## src/rtl/compass_sequencer.sv

```systemverilog
// Plays a programmed sequence of 2-bit compass directions onto a valid/ready
// stream, with optional repeat passes and idle gaps between accepted symbols.
module compass_sequencer #(
  parameter int MAX_LEN    = 8,
  parameter int GAP_CYCLES = 0,
  parameter int REP_W      = 4,
  localparam int LEN_W     = $clog2(MAX_LEN + 1)
) (
  input  logic                   clk_i,
  input  logic                   reset_i,
  input  logic                   start_i,
  input  logic [2*MAX_LEN-1:0]   pattern_i,
  input  logic [LEN_W-1:0]       length_i,
  input  logic [REP_W-1:0]       repeat_i,
  input  logic                   abort_i,
  input  logic                   ready_i,
  output logic [1:0]             direction_o,
  output logic                   valid_o,
  output logic                   busy_o,
  output logic                   done_o
);

  localparam int GAP_W = (GAP_CYCLES > 0) ? $clog2(GAP_CYCLES + 1) : 1;

  typedef enum logic [1:0] {
    IDLE = 2'd0,
    SEND = 2'd1,
    GAP  = 2'd2,
    DONE = 2'd3
  } state_t;

  state_t                 state_q, state_d;
  logic [LEN_W-1:0]       idx_q, idx_d;
  logic [REP_W-1:0]       pass_q, pass_d;
  logic [GAP_W-1:0]       gap_q, gap_d;
  logic [2*MAX_LEN-1:0]   pattern_q, pattern_d;
  logic [LEN_W-1:0]       len_q, len_d;
  logic [REP_W-1:0]       rep_q, rep_d;
  logic [1:0]             dir_q, dir_d;
  logic                   valid_q, valid_d;
  logic                   busy_q, busy_d;
  logic                   done_q, done_d;

  logic                   handshake_s;
  logic                   last_idx_s;
  logic                   last_pass_s;
  logic                   final_xfer_s;

  function automatic logic [1:0] sym_at(input logic [2*MAX_LEN-1:0] pat,
                                        input logic [LEN_W-1:0]     idx);
    logic [1:0] s;
    s = 2'b00;
    for (int k = 0; k < MAX_LEN; k++) begin
      s = (idx == LEN_W'(k)) ? pat[2*k +: 2] : s;
    end
    return s;
  endfunction

  assign handshake_s  = valid_q & ready_i;
  assign last_idx_s   = (idx_q == (len_q - LEN_W'(1)));
  assign last_pass_s  = (pass_q == rep_q);
  assign final_xfer_s = handshake_s & last_idx_s & last_pass_s;

  // Next-state, counter and output-register computation.
  always_comb begin
    state_d   = state_q;
    idx_d     = idx_q;
    pass_d    = pass_q;
    gap_d     = gap_q;
    pattern_d = pattern_q;
    len_d     = len_q;
    rep_d     = rep_q;

    case (state_q)
      IDLE: begin
        if (start_i) begin
          pattern_d = pattern_i;
          rep_d     = repeat_i;
          idx_d     = {LEN_W{1'b0}};
          pass_d    = {REP_W{1'b0}};
          gap_d     = {GAP_W{1'b0}};
          if (length_i == {LEN_W{1'b0}}) begin
            len_d   = {LEN_W{1'b0}};
            state_d = DONE;
          end else if (length_i > LEN_W'(MAX_LEN)) begin
            len_d   = LEN_W'(MAX_LEN);
            state_d = SEND;
          end else begin
            len_d   = length_i;
            state_d = SEND;
          end
        end else begin
          state_d = IDLE;
        end
      end

      SEND: begin
        // Pass is compared before it increments, so an all-ones repeat never wraps.
        if (handshake_s && !final_xfer_s) begin
          if (last_idx_s) begin
            idx_d  = {LEN_W{1'b0}};
            pass_d = pass_q + REP_W'(1);
          end else begin
            idx_d  = idx_q + LEN_W'(1);
          end
        end else begin
          idx_d = idx_q;
        end

        if (abort_i) begin
          state_d = IDLE;
        end else if (final_xfer_s) begin
          state_d = DONE;
        end else if (handshake_s && (GAP_CYCLES > 0)) begin
          state_d = GAP;
          gap_d   = GAP_W'(GAP_CYCLES);
        end else begin
          state_d = SEND;
        end
      end

      GAP: begin
        if (abort_i) begin
          state_d = IDLE;
        end else if (gap_q <= GAP_W'(1)) begin
          state_d = SEND;
          gap_d   = {GAP_W{1'b0}};
        end else begin
          gap_d   = gap_q - GAP_W'(1);
        end
      end

      DONE: begin
        state_d = IDLE;
      end

      default: begin
        state_d = IDLE;
      end
    endcase

    valid_d = (state_d == SEND);
    dir_d   = valid_d ? sym_at(pattern_d, idx_d) : 2'b00;
    busy_d  = (state_d != IDLE);
    done_d  = (state_d == DONE);
  end

  // State, counters, captured run configuration and registered outputs.
  always_ff @(posedge clk_i or posedge reset_i) begin
    if (reset_i) begin
      state_q   <= IDLE;
      idx_q     <= {LEN_W{1'b0}};
      pass_q    <= {REP_W{1'b0}};
      gap_q     <= {GAP_W{1'b0}};
      pattern_q <= {(2*MAX_LEN){1'b0}};
      len_q     <= {LEN_W{1'b0}};
      rep_q     <= {REP_W{1'b0}};
      dir_q     <= 2'b00;
      valid_q   <= 1'b0;
      busy_q    <= 1'b0;
      done_q    <= 1'b0;
    end else begin
      state_q   <= state_d;
      idx_q     <= idx_d;
      pass_q    <= pass_d;
      gap_q     <= gap_d;
      pattern_q <= pattern_d;
      len_q     <= len_d;
      rep_q     <= rep_d;
      dir_q     <= dir_d;
      valid_q   <= valid_d;
      busy_q    <= busy_d;
      done_q    <= done_d;
    end
  end

  assign direction_o = dir_q;
  assign valid_o     = valid_q;
  assign busy_o      = busy_q;
  assign done_o      = done_q;

endmodule

```

## config.mk

```make
export PLATFORM = asap7
export DESIGN_NAME = compass_sequencer
export DESIGN_NICKNAME = d
export VERILOG_FILES = /design/src/rtl/compass_sequencer.sv
export SDC_FILE = /design/constraint.sdc
export NUM_CORES = 1
export LEC_CHECK = 0
export ABC_AREA = 1
export BUFFER_PORTS_ARGS = -buffer_cell BUFx2_ASAP7_75t_R
export CORE_ASPECT_RATIO = 1.5
export CORE_MARGIN = 1
export CORE_UTILIZATION = 40
export CORNER = TC
export DETAILED_ROUTE_END_ITERATION = 7
export PLACE_DENSITY_LB_ADDON = 0.05
export SYNTH_ARGS = -nofsm -noshare
export SYNTH_HDL_FRONTEND = slang
export SYNTH_SLANG_ARGS = --single-unit
export TNS_END_PERCENT = 100
```

## constraint.sdc

```tcl
# times in ps, capacitances in fF
create_clock -name clk_i -period 440 [get_ports clk_i]
set_input_delay 110 -clock clk_i [delete_from_list [all_inputs] [get_ports clk_i]]
set_output_delay 110 -clock clk_i [all_outputs]
set_load 2 [all_outputs]
```

==> results by group, run 1 <==
Yosys
  – Synth warn: 1
  – Main synth FF type: DFFASRHQNx1
  – Seq cells post-synth: 37
  – Syn_area_per_cell: 0.1402 µm²
  – Gate Count Post-Synth: 242
  – Synth area leaders: DFFASRHQNx1, NOR2x1, AO21x1
  – Yosys cell types: 31
  – Async set-reset flop share out of synthesis: 100.0%
  – Area leader, netlist: DFFASRHQNx1
  – Cell Area, Synth: 33.93 µm²
  – Register area share after synthesis: 41.34%
  – Share of the synthesized area in the top cell type: 41.34%

Worst setup path
  – Crit end category: flip-flop
  – CP startpoint kind: flip-flop
  – Crit path max-delay cell type: DFFASRHQNx1
  – CP cell instances: NAND3x2, XNOR2x2, NOR2x2, NAND2x2, OAI21x1, NOR2x1, OAI21x1, NAND2x1, INVx1, AND3x1, INVx2, NAND2x1, OAI21x1, AOI21x1
  – Worst r2r path cells: 14
  – Required @ worst endpoint: 479 ps
  – Crit-path max FO: 6
  – Critical path class: flip-flop to flip-flop
  – Crit path DAT: 455 ps
  – Cell repeated most along the worst path: OAI21x1
  – Max incr delay on CP: 80 ps

Die
  – Core box area: 82.49 µm²
  – Cell Rows: 41
  – Die area: 126.4 µm²
  – Io pins: 34
  – Initial core utilization: 41.13%
  – Die Y: 13.28 µm
  – Die width: 9.519 µm

CTS
  – H-tree depth: 2
  – Clock Path Buffers: 2
  – Worst-path clk slew: 22 ps
  – Hold_buf cts: 0
  – Worst skew pair latency: 56 ps
  – CTS tree: done
  – CTS buffer count: 5
  – Clk root buf: BUFx4
  – CTS sink count: 37

Finish
  – Nets: 345
  – Most frequent cells in the layout: DFFASRHQNx1, TIEHIx1, BUFx2
  – Post-Layout Cell Count: 399
  – Share of cells above drive strength 1: 28.39%
  – Antenna Cells: 0
  – Area grow syn2layout: 21.53%

Pwr
  – Worst VDD drop: 2.357 mV
  – Int Power: 0.2307 mW
  – Part of the power in the clock network: 21.3%
  – Pwr dens: 8889 nW/µm²
  – Sequential power share: 35.3%
  – Sw power: 0.1358 mW
  – LEAKAGE: 26.98 nW
  – Sw Share: 37.05%
  – Logic pwr share: 43.4%

STA
  – WHS: 65.28 ps
  – Worst clock skew: 2.924 ps
  – Fin crit period: 416.3 ps
  – Relative slew slack: 64.64%
  – Final setup viols: 0
  – Final count of hold timing violations: 0
  – Setup TNS: 0 ps
  – Fmax: 2.402 GHz
  – Max Slew Vio Count: 0
  – RSZ-0062 raised after global routing: no
  – Worst Tran Pin Value: 113.2 ps
  – Fin crit share: 94.62%

Detailed routing
  – Vias per cell: 5.373
  – First-pass iteration count of the detailed router: 4
  – Residual DRC: 0
  – DR vias: 2144
  – Mean routed wirelength per cell: 1.456 µm
  – Routed Antenna Nets: 0
  – Routed wire length: 581 µm
  – Detailed router's first-iteration violation count: 28

Placement
  – Port bufs: 33
  – GP Congestion: 0.5239
  – Detailed Place HPWL: 460.1 µm
  – Cell count after placement: 390

Global routing
  – Global-route wire length before repair: 977 µm
  – GRT Total Usage: 6.260%
  – GRT Residual Overflow: 0
  – Number of global-route vias before repair: 2204
  – Pin count of the biggest net entering global routing: 38

Hold path
  – WHS Path Cells: 1
  – HP Class: flip-flop to flip-flop

Status
  – Outcome: finished clean

Job
  – Max-cap violations: 0
sequential cells by signal, indices dropped and copies added, names as in the netlist:
| name | count |
|---|---|
| valid_o | 1 |
| done_o | 1 |
| pass_q | 4 |
| idx_q | 4 |
| state_q | 1 |
| rep_q | 4 |
| direction_o | 2 |
| len_q | 4 |
| pattern_q | 16 |
power by group through the flow:
stage	combinational, mW	clock [mW]	sequential (mW)
final	0.159	0.0780	0.129
after CTS	0.158	0.0803	0.131
after global placement	0.158	0	0.133
after floorplan	0.143	0	0.130
after detailed placement	0.158	0	0.133
after global routing	0.167	0.0839	0.131
repair_timing:
item,4_1_cts,5_1_grt
setup endpoints to repair,0,1
setup buffers,0,1
gates resized for setup,0,0
hold endpoints to repair,0,0
cell type report:
| class | instances | area, µm² |
|---|---|---|
| clock buffer | 8 | 1.064 |
| fill | 503 | 41.26 |
| inverter | 34 | 1.545 |
| multi-input combinational | 156 | 17.07 |
| sequential | 37 | 14.03 |
| tap | 82 | 2.391 |
| tie | 37 | 1.618 |
| timing repair buffer | 45 | 3.514 |
per-stage QoR:
stage	setup WS (ps)	utilization (%)	power, mW	area [µm²]
6_report	23.66	49.98	0.3665	41.23
5_1_grt	5.474	49.98	0.3822	41.23
4_1_cts	16.57	49.81	0.3692	41.09
3_5_place_dp	0.9750	48.52	0.2908	40.02
3_3_place_gp	3.557	48.52	0.2907	40.02
2_1_floorplan	26.72	-	0.2727	35.50
routing by layer:
metal | up-vias | GRT usage [%] | routed length [µm]
M1 | 868 | - | -
M2 | 1179 | 11.19 | 192
M3 | 69 | 14.09 | 329
M4 | 28 | 1.875 | 27
M5 | 0 | 3.242 | 31
M6 | 0 | 0 | 0
M7 | - | 0 | 0
Yosys cell counts, types with 3 or more instances:
master,number
DFFASRHQNx1,37
NOR2x1,32
INVx1,31
AO21x1,20
NAND2x1,17
OAI21x1,13
BUFx2,11
AOI21x1,10
NAND3x1,10
AND3x1,9
NOR2x2,6
AND2x2,5
OA21x2,5
OR2x2,4
XNOR2x2,4
XOR2x2,4
AO22x1,3
BUFx6f,3
XOR2x1,3
path summary, 6_finish.rpt:
path / start / end / slack, ps
max reg2reg: len_q[2] / direction_o[1] / 24
min reg2reg: len_q[3] / len_q[3] / 65
min in group asynchronous: reset_i / pattern_q[11] / 90
min: len_q[3] / len_q[3] / 65
max in group asynchronous: reset_i / pattern_q[1] / 320
max: len_q[2] / direction_o[1] / 24
logic make-up (layout without fill, tap and decap cells):
family / Yosys count / after routing / synth area share, %
and+or+nand+nor: 92 / 92 / 28.58
AOI/OAI and AO/OA: 53 / 53 / 16.42
buffers and inverters: 48 / 87 / 8.208
DFF: 37 / 37 / 41.34
xor gates and xnor gates: 11 / 11 / 5.329
other: 1 / 37 / 0.1289
worst max-delay path: cells and delay by family, from the launching register on:
| kind | cells | cell delay, ps |
|---|---|---|
| and+or+nand+nor | 7 | 160 |
| DFF | 1 | 80 |
| AOI/OAI and AO/OA | 4 | 77 |
| xor gates and xnor gates | 1 | 42 |
| buffers and inverters | 2 | 36 |
No activity file was read; power rests on OpenSTA's default activity.
==> run 2, diff against run 1 <==
--- a/config.mk
+++ b/config.mk
@@ -5,7 +5,6 @@
 export SDC_FILE = /design/constraint.sdc
 export NUM_CORES = 1
 export LEC_CHECK = 0
-export ABC_AREA = 1
 export BUFFER_PORTS_ARGS = -buffer_cell BUFx2_ASAP7_75t_R
 export CORE_ASPECT_RATIO = 1.5
 export CORE_MARGIN = 1
==> run 2 against run 1 <==
Register-to-register slack improved by 3 ps; combinational power fell by 17%; core utilization barely moved; wire length rose by 10%; synthesized cell count fell by 6.6%; worst setup slack improved by 3.5 ps; first-iteration DRC count rose by 110%; critical path depth fell by 4; clock-buffer cell count fell by 1; cell count fell by 4.8%; global-route usage rose by 0.68 points; clock power fell by 22%.
==> results by group, run 2 <==
Yosys
  – Synth area leaders: DFFASRHQNx1, AO21x1, NOR2x1
  – Synth warn: 1
  – Async set-reset flop share out of synthesis: 100.0%
  – Yosys cell types: 35
  – Syn_area_per_cell: 0.1455 µm²
  – Most frequent cells after synthesis: DFFASRHQNx1, AO21x1, NOR2x1
  – Main synth FF type: DFFASRHQNx1
  – Share of the synthesized area in the top cell type: 42.66%
  – Top-count cell post-synth: DFFASRHQNx1
  – Seq cells post-synth: 37
  – Cell Area, Synth: 32.88 µm²
  – Register area share after synthesis: 42.66%
  – Gate Count Post-Synth: 226
  – Area leader, netlist: DFFASRHQNx1

Worst setup path
  – Max incr delay on CP: 81 ps
  – Crit. Startpoint: idx_q[0]
  – Crit path max-delay cell type: DFFASRHQNx1
  – Required @ worst endpoint: 491 ps
  – Crit path DAT: 464 ps
  – Critical path endpoint: direction_o[1]
  – CP startpoint kind: flip-flop
  – Reg2Reg Setup Slack: 27 ps
  – Crit end category: flip-flop
  – FF-to-FF Start: idx_q[0]
  – Worst r2r path cells: 10
  – Worst r2r dst: direction_o[1]
  – CP cell instances: INVx1, AND3x1, OA211x2, BUFx3, AOI211x1, AO211x2, OA211x2, AO21x1, OA211x2, OA31x2
  – Cell repeated most along the worst path: OA211x2
  – Crit-path max FO: 8
  – Critical path class: flip-flop to flip-flop

Global routing
  – Number of global-route vias before repair: 2206
  – GRT Residual Overflow: 0
  – Global-route wire length before repair: 1.051 mm
  – Pin count of the biggest net entering global routing: 22
  – GRT Total Usage: 6.944%

Hold path
  – WHS Path Cells: 1
  – HP Class: flip-flop to flip-flop

Finish
  – Area grow syn2layout: 20.53%
  – Finished layout cell area: 39.63 µm²
  – Share of cells above drive strength 1: 33.33%
  – Antenna Cells: 0
  – Most frequent cells in the layout: DFFASRHQNx1, TIEHIx1, BUFx2
  – Nets: 329
  – Most flop-heavy register: pattern_q
  – Fill cells: 453
  – Max reg flops: 16

Detailed routing
  – Residual DRC: 0
  – Detailed router's first-iteration violation count: 60
  – First-pass iteration count of the detailed router: 2
  – Mean routed wirelength per cell: 1.687 µm
  – Vias per cell: 5.805
  – Routed wire length: 641 µm
  – Routed Antenna Nets: 0
  – DR vias: 2206

STA
  – Worst clock skew: 3.973 ps
  – Final count of hold timing violations: 0
  – Setup TNS: 0 ps
  – Final setup viols: 0
  – RSZ-0062 raised after global routing: no
  – Relative slew slack: 53.49%
  – Worst Tran Pin Value: 148.8 ps
  – Fin crit share: 93.83%
  – Fin crit period: 412.9 ps
  – Fmax: 2.422 GHz
  – Max Slew Vio Count: 0

Pwr
  – Worst VDD drop: 1.783 mV
  – Pwr dens: 8163 nW/µm²
  – LEAKAGE: 26.17 nW

CTS
  – CTS sink count: 37
  – Post_cts resized: 0
  – CTS tree: done
  – Post-CTS Setup Bufs: 0
  – Hold_buf cts: 0
  – Worst-path clk slew: 21 ps
  – Clock Path Buffers: 2
  – Worst skew pair latency: 56 ps
  – H-tree depth: 2
  – CTS buffer count: 5
  – Clk root buf: BUFx4

Die
  – Die area: 123.2 µm²
  – Cell Rows: 40
  – Io pins: 34
  – Core box area: 79.32 µm²
  – Die Y: 13.10 µm
  – Die width: 9.402 µm
  – Initial core utilization: 41.45%

Placement
  – Placed Area: 38.87 µm²
  – GP Congestion: 0.5305
  – Port bufs: 33
  – Detailed Place HPWL: 514.2 µm

Status
  – Outcome: finished clean

Job
  – Max-cap violations: 0
[run 2: changes by cell type in the layout (fill, tap and decap cells not counted), moves of 8 or more]
| cell | change |
|---|---|
| NOR2x1 | -12 |
| OA21x2 | +8 |
| NAND3x1 | -10 |
| AO21x1 | +9 |
| OR3x1 | +9 |
| INVx1 | -14 |
| AOI21x1 | -9 |
| OAI21x1 | -8 |
[run 2: per-layer routing]
metal | GRT usage (%) | up-vias | wire length, µm | part of all wire, %
M1 | - | 877 | - | -
M2 | 12.53 | 1221 | 214 | 33
M3 | 16.49 | 82 | 370 | 58
M4 | 1.869 | 26 | 31 | 4.8
M5 | 2.648 | 0 | 24 | 3.7
M6 | 0 | 0 | 0 | 0
M7 | 0 | - | 0 | 0
[run 2: kinds of logic after synthesis]
kind of cell | share of synthesized area, %
xor gates and xnor gates | 5.543
AOI/OAI and AO/OA | 23.10
buffers and inverters | 5.499
other | 0.1330
and+or+nand+nor | 23.06
DFF | 42.66
[run 2: worst max-delay path, delay by kind of cell, from the launching register on]
family | cells | cell delay (ps)
AO/OA/AOI/OAI | 7 | 218
buffers and inverters | 2 | 70
flip-flops | 1 | 81
AND/OR/NAND/NOR | 1 | 36
[run 2: worst min path at each step]
stage / start / end / slack (ps)
3_5_place_dp: len_q[0] / len_q[0] / 67
3_3_place_gp: len_q[2] / len_q[2] / 67
2_1_floorplan: len_q[0] / len_q[0] / 64
6_report: len_q[2] / len_q[2] / 67
5_1_grt: len_q[2] / len_q[2] / 69
4_1_cts: len_q[0] / len_q[0] / 67
[run 2: cell type report]
cell class	count	area (µm²)	share of cell area, %
multi-input combinational	160	17.00	42.90
sequential	37	14.03	35.39
timing repair buffer	40	3.018	7.616
clock buffer	7	0.7582	1.913
inverter	19	0.8748	2.208
tie	37	1.618	4.084
tap	80	2.333	5.887
[run 2: stage by stage]
stage | util, % | worst slack [ps] | hold slack [ps] | total power, mW | std cells
6_report | 49.96 | 27.13 | 66.66 | 0.3235 | 380
5_1_grt | 49.96 | 16.76 | 68.72 | 0.3367 | 380
4_1_cts | 49.96 | 32.11 | 67.26 | 0.3259 | 380
3_5_place_dp | 49.01 | 35.68 | 67.46 | 0.2647 | 373
3_3_place_gp | 49.01 | 34.21 | 66.88 | 0.2647 | 373
2_1_floorplan | - | 57.00 | 63.97 | 0.2451 | 262
[run 2: power breakdown]
group	switching [mW]	total (mW)	internal, mW
clock	0.0309	0.0612	0.0304
sequential	0.0186	0.131	0.112
combinational	0.0657	0.132	0.0660
total	0.115	0.323	0.208
==> run 3, diff against run 2 <==
==> constraint.sdc (replaced) <==
# times in ps, capacitances in fF
create_clock -name clk_i -period 440 [get_ports clk_i]
set_input_delay 66 -clock clk_i [delete_from_list [all_inputs] [get_ports clk_i]]
set_output_delay 66 -clock clk_i [all_outputs]
set_load 2 [all_outputs]
==> run 3 against run 2 <==
Core utilization grew 0.26 points; maximum frequency grew 0.27%; total power grew 3.8%; non-clock buffer count shrank 1; cell count is the same; final area grew 0.52%; first-iteration DRC count shrank 57%; worst setup slack gained 1.1 ps; sequential cell count is the same; largest power group is now registers.
==> results by group, run 3 (synthesized netlist as in run 2, its figures left out) <==
STA
  – Final worst slack: 28.26 ps
  – Relative slew slack: 52.47%
  – Worst Tran Pin Value: 152.1 ps
  – Final count of hold timing violations: 0
  – Fin crit period: 411.7 ps
  – Fmax: 2.429 GHz
  – Fin crit share: 93.58%
  – Max Slew Vio Count: 0
  – WHS: 30.41 ps
  – Worst clock skew: 3.451 ps
  – Final setup viols: 0
  – Setup TNS: 0 ps
  – RSZ-0062 raised after global routing: no

Global routing
  – GRT Residual Overflow: 0
  – Pin count of the biggest net entering global routing: 24
  – Number of global-route vias before repair: 2214
  – Global-route wire length before repair: 1.051 mm
  – GRT Total Usage: 7.041%

Hold path
  – HP Class: primary input to flip-flop

Worst setup path
  – Crit path max-delay cell type: DFFASRHQNx1
  – Crit path DAT: 464 ps
  – Crit-path max FO: 8
  – Critical path endpoint: direction_o[1]
  – FF-to-FF Start: idx_q[0]
  – Required @ worst endpoint: 492 ps
  – Reg2Reg Setup Slack: 28 ps
  – CP startpoint kind: flip-flop
  – Cell repeated most along the worst path: OA211x2
  – Worst r2r dst: direction_o[1]
  – Worst r2r path cells: 10
  – Crit end category: flip-flop
  – CP cell instances: INVx1, AND3x1, OA211x2, BUFx3, AOI211x1, AO211x2, OA211x2, AO21x1, OA211x2, OA31x2
  – Crit. Startpoint: idx_q[0]
  – Critical path class: flip-flop to flip-flop
  – Max incr delay on CP: 81 ps

Detailed routing
  – Routed Antenna Nets: 0
  – Mean routed wirelength per cell: 1.705 µm
  – Detailed router's first-iteration violation count: 26
  – DR vias: 2178
  – First-pass iteration count of the detailed router: 3
  – Routed wire length: 648 µm
  – Vias per cell: 5.732
  – Residual DRC: 0

Finish
  – Area grow syn2layout: 21.15%
  – Max reg flops: 16
  – Share of cells above drive strength 1: 33.33%
  – Most flop-heavy register: pattern_q
  – Finished layout cell area: 39.83 µm²
  – Nets: 328
  – Final cell utilization of the core: 50.22%
  – Fill cells: 440
  – Most frequent cells in the layout: DFFASRHQNx1, TIEHIx1, BUFx2
  – Antenna Cells: 0
  – Post-Layout Cell Count: 380

Placement
  – Port bufs: 33
  – Setup WS pre-CTS: 37.29 ps
  – Detailed Place HPWL: 529.5 µm
  – Cell count after placement: 372
  – GP Congestion: 0.5350
  – Placed Area: 38.84 µm²

Pwr
  – Pwr dens: 8433 nW/µm²
  – Final Power: 0.3359 mW
  – LEAKAGE: 26.54 nW
  – Worst VDD drop: 2.288 mV

CTS
  – CTS sink count: 37
  – Worst-path clk slew: 22 ps
  – Hold_buf cts: 0
  – Post-CTS Setup Bufs: 0
  – CTS tree: done
  – Clk root buf: BUFx4
  – Worst skew pair latency: 56 ps
  – Clock Path Buffers: 2
  – Post_cts resized: 0
  – H-tree depth: 2
  – CTS buffer count: 5

Die
  – Initial core utilization: 41.45%
  – Core box area: 79.32 µm²
  – Die area: 123.2 µm²
  – Io pins: 34
  – Die Y: 13.10 µm
  – Cell Rows: 40
  – Die width: 9.402 µm

Job
  – Max-cap violations: 0

Status
  – Outcome: finished clean
==> run 3: critical path, delay by kind of cell (launching register included) <==
family	cells	cell delay [ps]
flip-flops	1	81
AO/OA/AOI/OAI	7	219
AND/OR/NAND/NOR	1	36
buffers and inverters	2	70
==> run 3: how the worst min path moves through the flow <==
| stage | startpoint | endpoint | slack (ps) | depth (start not counted) |
|---|---|---|---|---|
| global placement | len_q[0] | len_q[0] | 68 | 1 |
| finish | repeat_i[2] | rep_q[2] | 30 | 2 |
| floorplan | len_q[0] | len_q[0] | 64 | 1 |
| detailed placement | len_q[0] | len_q[0] | 68 | 1 |
| global route | repeat_i[2] | rep_q[2] | 27 | 2 |
| CTS | repeat_i[2] | rep_q[2] | 29 | 2 |
==> run 3: metal layers <==
| layer | routed length [µm] | GRT usage [%] | vias to the layer above | share of wire [%] |
|---|---|---|---|---|
| M5 | 25 | 2.683 | 0 | 3.9 |
| M6 | 0 | 0 | 0 | 0 |
| M4 | 33 | 2.202 | 24 | 5.1 |
| M2 | 216 | 12.75 | 1201 | 33 |
| M3 | 373 | 16.44 | 78 | 58 |
| M7 | 0 | 0 | - | 0 |
| M1 | - | - | 875 | - |
==> run 3: power by group <==
| part | internal (mW) | leakage (nW) | total [mW] | switching (mW) |
|---|---|---|---|---|
| logic | 0.0660 | 19.1 | 0.131 | 0.0647 |
| clock network | 0.0417 | 1.28 | 0.0747 | 0.0330 |
| registers | 0.112 | 6.17 | 0.131 | 0.0187 |
| total | 0.220 | 26.5 | 0.336 | 0.116 |
==> run 3: final cells by class <==
type | instances | area [µm²] | share of cell area, %
Tie cell | 37 | 1.618 | 4.063
Inverter | 19 | 0.8748 | 2.196
Clock buffer | 8 | 0.9914 | 2.489
Sequential cell | 37 | 14.03 | 35.21
Multi-Input combinational cell | 160 | 17.00 | 42.68
Tap cell | 80 | 2.333 | 5.857
Timing Repair Buffer | 39 | 2.989 | 7.504
